### src/rtl/decode_and_operand_fetch.sv
// Decode / operand-fetch stage: owns the 16x16 register file and a pending-write
// scoreboard, holds each issued op for EXEC_CYCLES. Optional macro: WB_BYPASS_EN.
module decode_and_operand_fetch #(
  parameter int EXEC_CYCLES = 3,
  parameter int NREGS       = 16
) (
  input  logic        clk,
  input  logic        rst,
  input  logic [15:0] instr,
  input  logic        instrValid,
  output logic        instrReady,
  output logic [3:0]  opcode,
  output logic [3:0]  destReg,
  output logic [15:0] srcVal1,
  output logic [15:0] srcVal2,
  output logic [7:0]  memAddr,
  output logic        used1,
  output logic        used2,
  input  logic [3:0]  destRegStore,
  input  logic [15:0] destVal,
  input  logic        storeNow,
  output logic        storeDone,
  input  logic        powerdown
);

  localparam int CW = (EXEC_CYCLES > 1) ? $clog2(EXEC_CYCLES) : 1;

  typedef enum logic [1:0] {IDLE, HOLD, STALL, HALT} state_t;

  typedef struct packed {
    logic [3:0]  op;
    logic [3:0]  dst;
    logic [15:0] s1;
    logic [15:0] s2;
    logic [7:0]  ma;
    logic        u1;
    logic        u2;
  } dec_t;

  localparam dec_t NOP_OUT = '{op: 4'd0, dst: 4'd0, s1: 16'd0, s2: 16'd0,
                               ma: 8'd0, u1: 1'b1, u2: 1'b1};

  state_t            state_q;
  logic [CW-1:0]     cnt_q;
  dec_t              out_q;
  logic              storeDone_q;
  logic [15:0]       regs_q [NREGS];
  logic [NREGS-1:0]  pending_q, pending_d;

  // Field decode
  logic [3:0]  op, fd, fs1, fs2, idx1;
  logic        rd1, rd2, wr, mem, nopish;
  logic [NREGS-1:0] clr_vec, src_pend;
  logic        hazard, can_issue;
  logic [15:0] opv1, opv2;
  dec_t        iss;

  assign op   = instr[15:12];
  assign fd   = instr[11:8];
  assign fs1  = instr[7:4];
  assign fs2  = instr[3:0];
  // STORE reads the register named in the dest field onto operand 1
  assign idx1 = (op == 4'd15) ? fd : fs1;

  always_comb begin
    rd1    = ((op >= 4'd1) && (op <= 4'd11)) || (op == 4'd15);
    rd2    = (op >= 4'd1) && (op <= 4'd7);
    wr     = ((op >= 4'd1) && (op <= 4'd11)) || (op == 4'd14);
    mem    = (op >= 4'd14);
    nopish = (op == 4'd0) || (op == 4'd12) || (op == 4'd13);
  end

  assign clr_vec = storeNow ? (NREGS'(1) << destRegStore) : '0;

`ifdef WB_BYPASS_EN
  assign src_pend = pending_q & ~clr_vec;
`else
  assign src_pend = pending_q;
`endif

  // WAW is checked against the raw pending bit; only sources may be forwarded
  assign hazard = (rd1 && src_pend[idx1]) || (rd2 && src_pend[fs2]) ||
                  (wr && pending_q[fd]);

  assign can_issue = !rst && !powerdown && instrValid && !hazard &&
                     ((state_q == IDLE) || (state_q == STALL) ||
                      ((state_q == HOLD) && (cnt_q == '0)));

  assign instrReady = can_issue;

  always_comb begin
    opv1 = regs_q[idx1];
    opv2 = regs_q[fs2];
`ifdef WB_BYPASS_EN
    if (storeNow && (destRegStore == idx1)) opv1 = destVal;
    if (storeNow && (destRegStore == fs2))  opv2 = destVal;
`endif
  end

  always_comb begin
    iss = NOP_OUT;
    if (!nopish) begin
      iss.op  = op;
      iss.dst = fd;
      iss.u1  = !rd1;
      iss.u2  = !rd2;
      iss.s1  = rd1 ? opv1 : 16'd0;
      iss.s2  = rd2 ? opv2 : 16'd0;
      iss.ma  = mem ? instr[7:0] : 8'd0;
    end
  end

  // Clear first, then set, so an issue to the register being retired keeps it pending
  always_comb begin
    pending_d = pending_q & ~clr_vec;
    if (can_issue && wr) pending_d[fd] = 1'b1;
  end

  always_ff @(posedge clk) begin
    if (rst) begin
      pending_q   <= '0;
      storeDone_q <= 1'b0;
      for (int i = 0; i < NREGS; i++) regs_q[i] <= '0;
    end else begin
      pending_q   <= pending_d;
      storeDone_q <= storeNow;
      if (storeNow) regs_q[destRegStore] <= destVal;
    end
  end

  always_ff @(posedge clk) begin
    if (rst) begin
      state_q <= IDLE;
      cnt_q   <= '0;
      out_q   <= NOP_OUT;
    end else if (powerdown) begin
      state_q <= HALT;
      out_q   <= NOP_OUT;
    end else begin
      case (state_q)
        IDLE, STALL: begin
          if (can_issue) begin
            out_q   <= iss;
            cnt_q   <= CW'(EXEC_CYCLES - 1);
            state_q <= HOLD;
          end else begin
            out_q   <= NOP_OUT;
            state_q <= instrValid ? STALL : IDLE;
          end
        end
        HOLD: begin
          if (cnt_q != '0) begin
            cnt_q <= cnt_q - 1'b1;
          end else if (can_issue) begin
            out_q <= iss;
            cnt_q <= CW'(EXEC_CYCLES - 1);
          end else begin
            out_q   <= NOP_OUT;
            state_q <= instrValid ? STALL : IDLE;
          end
        end
        HALT:    out_q <= NOP_OUT;
        default: begin
          out_q   <= NOP_OUT;
          state_q <= IDLE;
        end
      endcase
    end
  end

  assign opcode    = out_q.op;
  assign destReg   = out_q.dst;
  assign srcVal1   = out_q.s1;
  assign srcVal2   = out_q.s2;
  assign memAddr   = out_q.ma;
  assign used1     = out_q.u1;
  assign used2     = out_q.u2;
  assign storeDone = storeDone_q;

endmodule

### config.mk
export PLATFORM = asap7
export DESIGN_NAME = decode_and_operand_fetch
export DESIGN_NICKNAME = d
export VERILOG_FILES = /design/src/rtl/decode_and_operand_fetch.sv
export SDC_FILE = /design/constraint.sdc
export NUM_CORES = 1
export LEC_CHECK = 0
export ABC_AREA = 0
export BUFFER_PORTS_ARGS = -buffer_cell BUFx2_ASAP7_75t_R
export CORE_ASPECT_RATIO = 0.75
export CORE_MARGIN = 3
export CORE_UTILIZATION = 62
export CORNER = TC
export DETAILED_ROUTE_END_ITERATION = 7
export PLACE_DENSITY = 0.85
export SLEW_MARGIN = 30
export SYNTH_ARGS = -nofsm -noshare
export SYNTH_HDL_FRONTEND = slang
export SYNTH_SLANG_ARGS = --single-unit
### constraint.sdc
# times in ps, capacitances in fF
create_clock -name clk -period 507 [get_ports clk]
set_input_delay 101.4 -clock clk [delete_from_list [all_inputs] [get_ports clk]]
set_output_delay 101.4 -clock clk [all_outputs]
set_load 1 [all_outputs]
# Word level (Yosys, flattened, before mapping)
# Memories as Yosys holds them, arrays and structs flattened.
# Index checks and enable logic that the tools add are counted.
[word_totals]
register_bits = 71
ram_bits = 256
inputBits = 41
out_inout_bits = 52
elab_cells = 107
n_memories = 1
[memory_table]
columns = ["name", "depth", "width", "read_ports", "rd_ports_with_merged_regs", "wr", "line", "source"]
rows = [
  ["regs_q", 16, 16, 2, 0, 16, "47", "logic [15:0] regs_q [NREGS];"],
]
[op_classes]
addsub = 1
magnitude_cmp = 8
n_eq_ne = 10
n_shift = 1
muxes = 35
n_bitwise = 4
n_reduce_logical = 36
[op_table]
columns = ["cell", "count"]
rows = [
  ["50-bit 2-to-1 mux", 3],
  ["50-bit case mux with 3 select lines", 1],
  ["16-bit 2-to-1 mux", 5],
  ["16-bit AND", 1],
  ["4-bit equality test (second input constant)", 4],
  ["16-bit inverter", 1],
  ["16-bit bitwise OR", 1],
  ["16-bit OR reduction", 1],
  ["1-bit by 4-bit << shifter with 16-bit output (first input constant)", 1],
  ["4-bit by 5-bit < comparator with 1-bit output (second input constant)", 3],
  ["2-bit 2-to-1 mux", 7],
  ["1-bit binary-select mux with 4-bit select", 3],
  ["1-bit logical AND", 12],
  ["1-bit 2-to-1 mux", 10],
  ["4-bit by 1-bit greater-or-equal comparator with 1-bit output (second input constant)", 2],
  ["1-bit logical OR", 8],
  ["4-bit 2-to-1 mux", 2],
  ["8-bit 2-to-1 mux", 1],
  ["2-bit case mux with 2 select lines", 2],
  ["3-bit != test (second input constant)", 2],
  ["1-bit logical NOT", 5],
  ["1-bit demux with 4-bit select", 1],
  ["2-bit equality test (second input constant)", 2],
  ["4-bit greater-or-equal comparator (second input constant)", 1],
  ["13 further kinds", 16],
]

# Depth between registers and ports, before layout
[logic_depth]
ltp_word = 14
depth_mapped = 14
ltp_nobuf = 9

# Worst setup path after synthesis
# No wires, ideal clock.
[synth_path]
path_type = "input to output"
start = "in instr[15]"
end = "out instrReady"
arrival_time_ps = 375.3
required_ps = 405.6
path_slack_ps = 30.3
cell_stages = 11
path_buffers = 4
path_cell_list = "BUFx6f -> AND4x2 -> BUFx6f -> BUFx12f -> NOR2x1 -> OA211x2 -> AOI22x1 -> AND5x1 -> OR3x2 -> INVx1 -> BUFx2"
[synth_via]
elab_chain_cells = 10
word_cells_on_any_way = 20
[synth_lines]
columns = ["element", "line", "source"]
rows = [
  ["start, declared", "9", "input logic [15:0] instr,"],
  ["4-bit equality test", "63, 66", ""],
  ["4-bit 2-to-1 mux", "63", "assign idx1 = (op == 4'd15) ? fd : fs1;"],
  ["1-bit binary-select mux with 4-bit select", "82", "assign hazard = (rd1 && src_pend[idx1]) || (rd2 && src_pend[fs2]) ||"],
  ["1-bit 2-to-1 mux (not written as such)", "82", ""],
  ["1-bit logical AND", "82", ""],
  ["1-bit logical OR", "82", ""],
  ["1-bit logical OR (*)", "82", ""],
  ["1-bit logical NOT (*)", "85", "assign can_issue = !rst && !powerdown && instrValid && !hazard &&"],
  ["1-bit logical AND (*) (2 in series)", "85", ""],
  ["end, declared", "11", "output logic instrReady,"],
]
# Mark *: on every way between the ends. The rest lies on a longest branch, timed or not. The select of a mux whose other input is x is not followed.

# Final worst setup path
[layout_path]
start = "in instr[12]"
end = "out instrReady"
# The elaborated chain is that of the path after synthesis.

==> impl_metrics.py <==
metrics = {
    "worst_setup_path": {
        "cp.required_ps": 406,
        "crit_path_end_kind": "output port",
        "r2r_slack_ps": 95,
        "ff2ff_path_depth": 11,
        "worstPathArrival_ps": 398,
        "cp_max_fo": 10,
        "worst-setup-path-type": "input pin to output port",
        "r2r-end": "srcVal2[11]",
        "reg2reg_from": "state_q[1]",
        "startpoint_type": "input pin",
    },
    "timing": {
        "finalCriticalPeriod_ps": 500,
        "relSlewSlack_pct": 11.1,
        "fmax_ghz": 2.00,
        "finalSetupViolCount": 0,
        "tightest_slew_ps": 284,
        "rsz0062_at_grt": "no",
        "hold_violations": 0,
        "tns_ps": 0,
        "slew_violations": 0,
        "finalCritPeriodShare_pct": 98.6,
        "skew_ps": 9.66,
    },
    "final_layout": {
        "mostFrequentLayoutCell": "INVx1",
        "final_cells": 2339,
        "antenna_cells": 0,
        "drive_above_1_share_pct": 25.9,
        "syn_to_final_growth_pct": 3.64,
        "final_cell_mix": "INVx1 (328), DFFHQNx1 (327), OA211x2 (226)",
        "nets": 2240,
    },
    "place": {
        "gp_congestion": 0.616,
        "hpwl_mm": 5.32,
        "placedCellCount": 2303,
        "io_buffers": 92,
    },
    "die": {
        "rows": 65,
        "die-height_um": 24.0,
        "die_w_um": 30.1,
        "coreArea_um2": 422,
        "start_util_pct": 63.8,
        "dieArea_um2": 723,
        "num_io_pins": 93,
    },
    "synth": {
        "synth_area_leaders": "DFFHQNx1 (35%), OA211x2 (9.8%), AO22x1 (7.9%)",
        "synth_ff_type": "DFFHQNx1",
        "synth_top_area_share_pct": 35.4,
        "ys_types": 36,
        "synth_warnings": 1,
        "syn_inst": 2228,
        "yosysTopAreaCell": "DFFHQNx1",
        "syn_nets": 2269,
        "syn_area_um2": 269,
        "synth_seq_cells": 327,
        "yosysSeqAreaShare_pct": 35.4,
        "ys_async_sr_fraction_pct": 0,
        "postSynthAreaPerCell_um2": 0.121,
    },
    "clock_tree": {
        "numCtsBuffers": 18,
        "clkTransAtPathRegs_ps": 17,
        "cts_tree": "done",
        "root_buffer": "BUFx8",
        "cts_hold_buf": 0,
        "cts_sinks": 327,
        "worstSkewPairLatency_ps": 92,
        "cts.path.max_buffers": 3,
        "cts_max_level": 1,
        "cts_resized": 0,
        "cts_setup_buffers": 0,
    },
    "drt": {
        "wl_per_cell_um": 3.34,
        "first_pass_iters": 5,
        "via_count": 22529,
        "wl_m2_mm": 2.46,
        "drtAntennaViolNets": 0,
        "routed-wl-m3_mm": 3.21,
        "wl_m4_mm": 1.89,
        "highest_layer": "M6",
        "wirelength_mm": 7.80,
        "drt-initial-drc-count": 821,
        "viasPerCell": 9.63,
        "drcViolationCount": 0,
    },
    "global_routing": {
        "grt_max_degree": 121,
        "grt_usage_pct": 12.1,
        "grt_pass1_vias": 18886,
        "grt_pass1_wl_mm": 11.2,
        "gr-total-overflow": 0,
    },
    "pwr": {
        "total_power_mw": 1.64,
        "leakagePower_nw": 244,
        "ir_worst_vdd_mv": 2.41,
        "pwr_density_cell_mw_per_mm2": 5890,
    },
    "hold_path": {
        "worstHoldStart": "storeNow",
        "min_path_cells": 2,
        "min_path_type": "input pin to register",
        "holdPathEnd": "storeDone",
    },
    "job": {
        "max_cap_violations": 0,
    },
    "run_status": {
        "status": "finished clean",
    },
}
-- logic make-up after synthesis --
family / synth area share, %
AOI/OAI and AO/OA: 32.2
and+or+nand+nor: 21.0
buffers and inverters: 11.4
DFF: 35.4
-- state kept, by name (all words and copies together) (netlist names) --
name	count
opcode	4
destReg	4
cnt_q	2
used1	1
storeDone	1
srcVal2	16
regs_q	256
memAddr	8
used2	1
pending_q	16
state_q	2
srcVal1	16
-- area by class of cell --
class / count / area, µm²
clock buffer: 27 / 7.32
clock inverter: 3 / 0.467
fill: 2060 / 143
inverter: 328 / 14.3
multi-input combinational: 1360 / 143
sequential: 327 / 95.4
tap: 130 / 3.79
timing repair buffer: 164 / 14.6
-- critical path, cell delays in order --
cell and delay [ps]:
BUFx2 15, AND4x2 55, BUFx3 37, NAND2x2 16
OA211x2 46, AOI22x1 18, AND5x1 44, OR3x2 22
INVx1 14, BUFx2 24
-- cells in the mapped netlist (10+ instances only) --
cell type,count
INVx1,328
DFFHQNx1,327
OA211x2,226
BUFx2,198
NAND2x1,172
AO22x1,163
AND3x1,158
OR3x1,116
AO21x1,110
AO32x1,77
OA21x2,56
OR4x1,41
AND2x2,36
OR2x2,34
AOI21x1,29
NOR2x1,28
AO221x1,23
OAI22x1,21
AOI22x1,12
AND4x2,11
AND4x1,10
-- power breakdown --
group	switching (mW)	internal [mW]
clock network	0.273	0.307
logic	0.156	0.122
registers	0.00827	0.778
total	0.437	1.21
-- per-layer routing --
layer | track usage [%] | vias up
M1 | - | 7904
M2 | 29.0 | 11617
M3 | 21.0 | 2750
M4 | 7.71 | 236
M5 | 2.01 | 22
M6 | 0 | 0
M7 | 0 | -
-- through the flow --
stage	util [%]	instance area [µm²]	setup WS (ps)	hold slack, ps
2_1_floorplan	-	269	30.3	56.2
3_3_place_gp	64.0	270	7.33	62.3
3_5_place_dp	64.0	270	1.74	62.3
4_1_cts	65.8	278	11.7	32.0
5_1_grt	66.1	279	0.832	32.9
6_report	66.1	279	7.11	35.8
-- worst max-delay path by stage --
| stage | startpoint | slack, ps | end |
|---|---|---|---|
| CTS | instr[12] | 12 | instrReady |
| global route | instr[12] | 0.8 | instrReady |
| global placement | instr[12] | 7 | srcVal2[11] |
| detailed placement | instr[12] | 2 | srcVal2[10] |
| finish | instr[12] | 7 | instrReady |
| floorplan | instr[15] | 30 | instrReady |
Power figures use the tool's default switching activity.
